===== src/rtl/polyphase_decimator_if.sv =====
// AXI-Stream style channel used for sample input, sample output and coefficient loading.
interface polyphase_decimator_if #(
    parameter int WIDTH = 16
);
    logic [WIDTH-1:0] tdata;
    logic             tvalid;
    logic             tlast;
    logic             tready;

    modport master (output tdata, output tvalid, output tlast, input tready);
    modport slave  (input tdata, input tvalid, input tlast, output tready);
endinterface


===== src/rtl/polyphase_decimator.sv =====
// Decimating FIR, one time-multiplexed MAC; POLYPHASE_DECIMATOR_SATURATE_EN clamps the output instead of wrapping.
// Latency: valid asserts NUMBER_TAPS+1 cycles after the RATE_CHANGE-th input is accepted.
// Backpressure: inputs are refused outside COLLECT; data_out_tready low only holds OUTPUT.
module polyphase_decimator #(
    parameter int NUMBER_TAPS       = 32,
    parameter int DATA_IN_WIDTH     = 16,
    parameter int DATA_OUT_WIDTH    = 16,
    parameter int COEFFICIENT_WIDTH = 16,
    parameter int RATE_CHANGE       = 8,
    parameter int OUTPUT_SHIFT      = 15
) (
    input  logic                  clock,
    input  logic                  reset,
    polyphase_decimator_if.slave  data_in,
    polyphase_decimator_if.master data_out,
    polyphase_decimator_if.slave  coefficients_in
);
    localparam int TAP_W   = $clog2(NUMBER_TAPS);
    localparam int PHASE_W = $clog2(RATE_CHANGE + 1);
    localparam int PROD_W  = DATA_IN_WIDTH + COEFFICIENT_WIDTH;
    localparam int ACC_W   = PROD_W + $clog2(NUMBER_TAPS);

    typedef enum logic [1:0] {COLLECT, FLUSH, MAC, OUTPUT} state_t;

    state_t                         r_state, w_state_next;
    logic [PHASE_W-1:0]             r_phase, w_phase_next;
    logic [TAP_W-1:0]               r_tap;
    logic [TAP_W-1:0]               r_coef_idx;
    logic                           r_frame_end;
    logic signed [DATA_IN_WIDTH-1:0]     r_delay [NUMBER_TAPS];
    logic signed [COEFFICIENT_WIDTH-1:0] r_coef  [NUMBER_TAPS];
    logic signed [ACC_W-1:0]        r_acc;
    logic signed [PROD_W-1:0]       w_product;
    logic signed [DATA_IN_WIDTH-1:0] w_shift_dat;
    logic [DATA_OUT_WIDTH-1:0]      w_out_dat;
    logic w_in_rdy, w_in_hs, w_coef_hs, w_out_vld, w_shift_in, w_clear_line;

    assign w_in_rdy  = (r_state == COLLECT) && !reset;
    assign w_in_hs   = w_in_rdy && data_in.tvalid;
    assign w_coef_hs = w_in_rdy && coefficients_in.tvalid;
    assign w_out_vld = (r_state == OUTPUT) && !reset;

    assign data_in.tready         = w_in_rdy;
    assign coefficients_in.tready = w_in_rdy;
    assign data_out.tvalid        = w_out_vld;
    assign data_out.tlast         = w_out_vld && r_frame_end;
    assign data_out.tdata         = w_out_vld ? w_out_dat : '0;

    assign w_product = r_coef[r_tap] * r_delay[r_tap];

`ifdef POLYPHASE_DECIMATOR_SATURATE_EN
    localparam logic signed [ACC_W-1:0] OUT_MAX =
        {{(ACC_W - DATA_OUT_WIDTH + 1){1'b0}}, {(DATA_OUT_WIDTH - 1){1'b1}}};
    localparam logic signed [ACC_W-1:0] OUT_MIN =
        {{(ACC_W - DATA_OUT_WIDTH + 1){1'b1}}, {(DATA_OUT_WIDTH - 1){1'b0}}};
    logic signed [ACC_W-1:0] w_shifted;

    assign w_shifted = r_acc >>> OUTPUT_SHIFT;

    always_comb begin
        w_out_dat = w_shifted[DATA_OUT_WIDTH-1:0];
        if (w_shifted > OUT_MAX) begin
            w_out_dat = OUT_MAX[DATA_OUT_WIDTH-1:0];
        end else if (w_shifted < OUT_MIN) begin
            w_out_dat = OUT_MIN[DATA_OUT_WIDTH-1:0];
        end
    end
`else
    assign w_out_dat = DATA_OUT_WIDTH'(r_acc >>> OUTPUT_SHIFT);
`endif

    always_comb begin
        w_state_next = r_state;
        w_phase_next = r_phase;
        w_shift_in   = 1'b0;
        w_shift_dat  = '0;
        w_clear_line = 1'b0;
        case (r_state)
            COLLECT: begin
                if (w_in_hs) begin
                    w_shift_in   = 1'b1;
                    w_shift_dat  = data_in.tdata;
                    w_phase_next = r_phase + PHASE_W'(1);
                    if (r_phase == PHASE_W'(RATE_CHANGE - 1)) begin
                        w_state_next = MAC;
                    end else if (data_in.tlast) begin
                        w_state_next = FLUSH;
                    end
                end
            end
            FLUSH: begin
                // Zero-pad a short frame up to a full decimation phase.
                w_shift_in   = 1'b1;
                w_phase_next = r_phase + PHASE_W'(1);
                if (r_phase == PHASE_W'(RATE_CHANGE - 1)) begin
                    w_state_next = MAC;
                end
            end
            MAC: begin
                if (r_tap == TAP_W'(NUMBER_TAPS - 1)) begin
                    w_state_next = OUTPUT;
                end
            end
            OUTPUT: begin
                if (data_out.tready) begin
                    w_state_next = COLLECT;
                    w_phase_next = '0;
                    w_clear_line = r_frame_end;
                end
            end
            default: w_state_next = COLLECT;
        endcase
    end

    always_ff @(posedge clock) begin
        if (reset) begin
            r_state     <= COLLECT;
            r_phase     <= '0;
            r_tap       <= '0;
            r_acc       <= '0;
            r_frame_end <= 1'b0;
            r_coef_idx  <= '0;
        end else begin
            r_state <= w_state_next;
            r_phase <= w_phase_next;
            if (w_clear_line) begin
                r_frame_end <= 1'b0;
            end else if (w_in_hs && data_in.tlast) begin
                r_frame_end <= 1'b1;
            end
            if (r_state == MAC) begin
                r_tap <= (r_tap == TAP_W'(NUMBER_TAPS - 1)) ? '0 : r_tap + TAP_W'(1);
                if (r_tap == '0) begin
                    r_acc <= {{(ACC_W - PROD_W){w_product[PROD_W-1]}}, w_product};
                end else begin
                    r_acc <= r_acc + {{(ACC_W - PROD_W){w_product[PROD_W-1]}}, w_product};
                end
            end else begin
                r_tap <= '0;
            end
            if (w_coef_hs) begin
                if (coefficients_in.tlast || r_coef_idx == TAP_W'(NUMBER_TAPS - 1)) begin
                    r_coef_idx <= '0;
                end else begin
                    r_coef_idx <= r_coef_idx + TAP_W'(1);
                end
            end
        end
    end

    // Coefficient storage deliberately survives reset.
    always_ff @(posedge clock) begin
        if (w_coef_hs) begin
            r_coef[r_coef_idx] <= coefficients_in.tdata;
        end
    end

    always_ff @(posedge clock) begin
        if (reset || w_clear_line) begin
            for (int i = 0; i < NUMBER_TAPS; i++) begin
                r_delay[i] <= '0;
            end
        end else if (w_shift_in) begin
            r_delay[0] <= w_shift_dat;
            for (int i = 1; i < NUMBER_TAPS; i++) begin
                r_delay[i] <= r_delay[i-1];
            end
        end
    end
endmodule


===== src/flat_wrapper.sv =====
// flat-port wrapper written by rule: the top's interface ports become plain ports
module polyphase_decimator_flat 
#(
    parameter int NUMBER_TAPS       = 32,
    parameter int DATA_IN_WIDTH     = 16,
    parameter int DATA_OUT_WIDTH    = 16,
    parameter int COEFFICIENT_WIDTH = 16,
    parameter int RATE_CHANGE       = 8,
    parameter int OUTPUT_SHIFT      = 15
)
  (clock, reset, data_in_tdata, data_in_tvalid, data_in_tlast, data_in_tready, data_out_tdata, data_out_tvalid, data_out_tlast, data_out_tready, coefficients_in_tdata, coefficients_in_tvalid, coefficients_in_tlast, coefficients_in_tready);
  polyphase_decimator_if #(.WIDTH((16))) data_in_i ();
  polyphase_decimator_if #(.WIDTH((16))) data_out_i ();
  polyphase_decimator_if #(.WIDTH((16))) coefficients_in_i ();
  input  logic clock;
  input  logic reset;
  input wire logic [$bits(data_in_i.tdata)-1:0] data_in_tdata;
  input wire logic [$bits(data_in_i.tvalid)-1:0] data_in_tvalid;
  input wire logic [$bits(data_in_i.tlast)-1:0] data_in_tlast;
  output wire logic [$bits(data_in_i.tready)-1:0] data_in_tready;
  output wire logic [$bits(data_out_i.tdata)-1:0] data_out_tdata;
  output wire logic [$bits(data_out_i.tvalid)-1:0] data_out_tvalid;
  output wire logic [$bits(data_out_i.tlast)-1:0] data_out_tlast;
  input wire logic [$bits(data_out_i.tready)-1:0] data_out_tready;
  input wire logic [$bits(coefficients_in_i.tdata)-1:0] coefficients_in_tdata;
  input wire logic [$bits(coefficients_in_i.tvalid)-1:0] coefficients_in_tvalid;
  input wire logic [$bits(coefficients_in_i.tlast)-1:0] coefficients_in_tlast;
  output wire logic [$bits(coefficients_in_i.tready)-1:0] coefficients_in_tready;
  assign data_in_i.tdata = data_in_tdata;
  assign data_in_i.tvalid = data_in_tvalid;
  assign data_in_i.tlast = data_in_tlast;
  assign data_in_tready = data_in_i.tready;
  assign data_out_tdata = data_out_i.tdata;
  assign data_out_tvalid = data_out_i.tvalid;
  assign data_out_tlast = data_out_i.tlast;
  assign data_out_i.tready = data_out_tready;
  assign coefficients_in_i.tdata = coefficients_in_tdata;
  assign coefficients_in_i.tvalid = coefficients_in_tvalid;
  assign coefficients_in_i.tlast = coefficients_in_tlast;
  assign coefficients_in_tready = coefficients_in_i.tready;
  polyphase_decimator #(.NUMBER_TAPS(NUMBER_TAPS), .DATA_IN_WIDTH(DATA_IN_WIDTH), .DATA_OUT_WIDTH(DATA_OUT_WIDTH), .COEFFICIENT_WIDTH(COEFFICIENT_WIDTH), .RATE_CHANGE(RATE_CHANGE), .OUTPUT_SHIFT(OUTPUT_SHIFT)) u_core (.clock(clock), .reset(reset), .data_in(data_in_i), .data_out(data_out_i), .coefficients_in(coefficients_in_i));
endmodule

===== config.mk =====
export PLATFORM = ihp-sg13g2
export DESIGN_NAME = polyphase_decimator_flat
export DESIGN_NICKNAME = d
export VERILOG_FILES = /design/src/rtl/polyphase_decimator_if.sv /design/src/rtl/polyphase_decimator.sv /design/src/flat_wrapper.sv
export SDC_FILE = /design/constraint.sdc
export NUM_CORES = 2
export LEC_CHECK = 0
export BUFFER_PORTS_ARGS = -buffer_cell sg13g2_buf_2
export CAP_MARGIN = 20
export CELL_PAD_IN_SITES_DETAIL_PLACEMENT = 0
export CELL_PAD_IN_SITES_GLOBAL_PLACEMENT = 1
export CORE_MARGIN = 20
export CORE_UTILIZATION = 48
export CTS_BUF_LIST = sg13g2_buf_8
export DETAILED_ROUTE_END_ITERATION = 7
export PLACE_DENSITY_LB_ADDON = 0.2
export SYNTH_ARGS = -nofsm -noshare
export SYNTH_HDL_FRONTEND = slang
export SYNTH_SLANG_ARGS = --single-unit

===== constraint.sdc =====
create_clock -name clock -period 6.1 [get_ports clock]
set_clock_uncertainty 0.2 [all_clocks]
set_input_delay 0.305 -clock clock [delete_from_list [all_inputs] [get_ports clock]]
set_output_delay 0.305 -clock clock [all_outputs]
set_load 0.005 [all_outputs]

==> impl_results.md <==
* Layout area overhead at 23.4%
* Worst endpoint required time at 6.27 ns
* Max-slew headroom at 51.4%
* Routed len/inst at 27.2 µm
* Post-DP HPWL at 223 mm
* Period utilization at 115%
* Antenna Violating Nets Remaining at 0
* Seq/Total Area, Yosys at 43.3%
* Hold Fails Final Rpt at 0
* Die height at 542 µm
* Final Slew Violations at 0
* Via count of the first global-routing pass at 58800
* P per Cell Area at 133 mW/mm²
* Final worst setup slack at -0.927 ns
* Failing checks: max-fanout violations, negative setup slack
* Worst skew pair latency at 0.50 ns
* Final core occ at 59.7%
* Slowest CP cell: dfrbpq_2
* DP Cell Count at 9827
* Largest net degree at the start of global routing at 17
* Fill cells at 13500
* DR top layer: Metal5
* Detailed-routed wire length on Metal3 at 118 mm
* Core area at 0.251 mm²
* Crit path launch type: flop
* Initial Utilization at 48.4%
* Commonest non-fill, non-tap cell in the layout: buf_1
* # port buffers at 58
* Yosys warnings at 1
* Tightest Pin Transition at 1.22 ns
* Pwr Total at 19900 µW
* Worst path max stage delay at 0.23 ns
* CTS clk-pin slew, worst paths at 0.04 ns
* First-pass GRT wire length at 419 mm
* Final Instance Area at 0.150 mm²
* Dpl cell area at 0.142 mm²
* Total leakage power at 7.05 µW
* Total number of vias at 59100
* Fmax at 142 MHz
* Min Clock Period, post-route at 7.03 ns
* Worst-path fanout max at 8
* Synth Instances at 7040
* DIE AREA at 0.294 mm²
* Proportion of layout cells with a drive suffix above 1 at 7.73%
* Tap cells at 0
* I/O pins at 59
* Max clock buf depth at 4
* Final WL at 280 mm
* CTS tree: done
* Critical Path AT at 7.20 ns
* Detailed Routing Iterations Pass 1 at 5
* Final std cells w/o fill at 10300
* Register bit total from synthesis at 1072
* Drt via density at 5.73
* Mapped Area at 0.121 mm²
* Metal4 WL at 12.3 mm
* H-tree Lvls at 5
* Syn_area_per_cell at 17.2 µm²
* Final hold slack at 0.108 ns
* Initial antenna violation count at 5
* Gr ovfl total at 0
* Critical Path Sink Type: flop
* GP Congestion at 0.496
* Nets at 10300
* Top_reg_cell synth: dfrbpq_1
* CTS sink cnt at 1072
* CP Class: flop to flop
* Tightest Hold Check Type: flop to flop
* RSZ-0062 raised after global routing: true
* WL Metal2 at 150 mm
* Num CTS Buffers at 184
* Outcome: finished, violations left
* Drt drc at 0
* GRT Overall Usage at 12.0%
* Initial DRC Count at 3361
* Worst VDD drop at 7.78 mV
* Number of core rows at 132
* Max-fanout violation count at 1
* Root Buffer: buf_8
* Distinct cells, synth at 43
* Most frequent cells in the layout: buf_1 (2266), tiehi (1072), dfrbpq_1 (1067)
* Max_cap viols at 0
* Die Wd at 542 µm
* Final setup fails at 11
-- state kept, by name, summed over array words and instances (netlist names) --
register / flops
u_core.r_delay: 512
u_core.r_coef: 512
u_core.r_phase: 4
u_core.r_frame_end: 1
u_core.r_state: 2
u_core.r_coef_idx: 5
u_core.r_tap: 5
u_core.r_acc: 31
-- power breakdown --
| part | internal, µW | total (µW) | switching (µW) |
|---|---|---|---|
| Sequential | 9640 | 9680 | 38.4 |
| Combinational | 2720 | 5990 | 3270 |
| Clock | 2320 | 4190 | 1860 |
| Total | 14700 | 19900 | 5170 |
-- through the flow --
stage / setup TNS, ns / setup WS, ns
after floorplan: -0.241 / -0.208
after global placement: -4.15 / -0.727
after detailed placement: -5.69 / -0.908
after CTS: -3.57 / -0.556
after global routing: -12.34 / -1.35
final: -7.13 / -0.927
-- logic make-up after synthesis --
kind of cell / Yosys count / synth area share (%)
simple gates: 1706 / 12.2
compound gates: 1433 / 12.3
buf+inv: 1415 / 9.46
flops: 1072 / 43.3
mux: 882 / 16.3
xor+xnor: 531 / 6.36
other cells: 1 / 0.00599
-- final timing paths --
| path | slack (ns) | cells after the start | start | to |
|---|---|---|---|---|
| worst max-delay path | -0.93 | 53 | u_core.r_tap[1]$_SDFF_PP0_ | u_core.r_acc[30]$_SDFFE_PP0P_ |
| worst min-delay path | 0.11 | 2 | u_core.r_delay[16][14]$_SDFFCE_PN0P_ | u_core.r_delay[17][14]$_SDFFCE_PN0P_ |
| worst max register to register | -0.93 | 53 | u_core.r_tap[1]$_SDFF_PP0_ | u_core.r_acc[30]$_SDFFE_PP0P_ |
| worst min register to register | 0.11 | 2 | u_core.r_delay[16][14]$_SDFFCE_PN0P_ | u_core.r_delay[17][14]$_SDFFCE_PN0P_ |
-- cells in the mapped netlist (40+ instances only) --
library cell / instances / area, µm²
nor2b_1: 54 / 490
nand2b_1: 113 / 1030
and3_1: 40 / 508
a22oi_1: 645 / 7000
buf_1: 510 / 3700
or2_1: 72 / 653
xor2_1: 126 / 1830
and2_1: 120 / 1090
xnor2_1: 405 / 5880
buf_2: 102 / 925
nand4_1: 43 / 468
buf_8: 63 / 1490
inv_1: 647 / 3520
nor2_1: 431 / 3130
a221oi_1: 60 / 871
nand2_1: 469 / 3400
nor3_1: 86 / 780
buf_4: 74 / 1070
mux4_1: 190 / 7240
a21oi_1: 272 / 2470
mux2_1: 692 / 12600
o21ai_1: 327 / 2970
a21o_1: 117 / 1490
dfrbpq_1: 1072 / 52500
nand3_1: 123 / 1120
-- worst max-delay path, delay by kind of cell, from the launching register on --
kind            cells  cell delay [ns]
mux                 2             0.37
simple gates       14             1.77
xor+xnor            4             0.69
compound gates     18             1.97
flops               1             0.23
buf+inv            15             1.66
-- per-layer routing --
metal | vias up | global-route usage [%]
Metal5 | - | 0
Metal4 | 9 | 0.633
Metal3 | 1434 | 18.5
Metal2 | 26900 | 29.8
Metal1 | 30700 | -
-- what timing repair did --
| action | CTS | global route |
|---|---|---|
| setup endpoints to repair | 10 | 14 |
| setup buffers | 203 | 81 |
| endpoints found under the hold margin | 205 | 0 |
| gates resized for setup | 85 | 70 |
| pin swaps | 101 | 151 |
| hold buffers | 40 | 0 |
-- final cells by class --
cell class	instances	area (µm²)	area share (%)
clock buffer	192	4530	3.03
tie	1072	7780	5.20
multi-input combinational	4552	57600	38.5
antenna	2	10.9	0.00728
timing repair buffer	2770	23600	15.8
clock inverter	2	16.3	0.0109
inverter	650	3550	2.37
sequential	1072	52500	35.1
No activity file was read; power rests on OpenSTA's default activity.
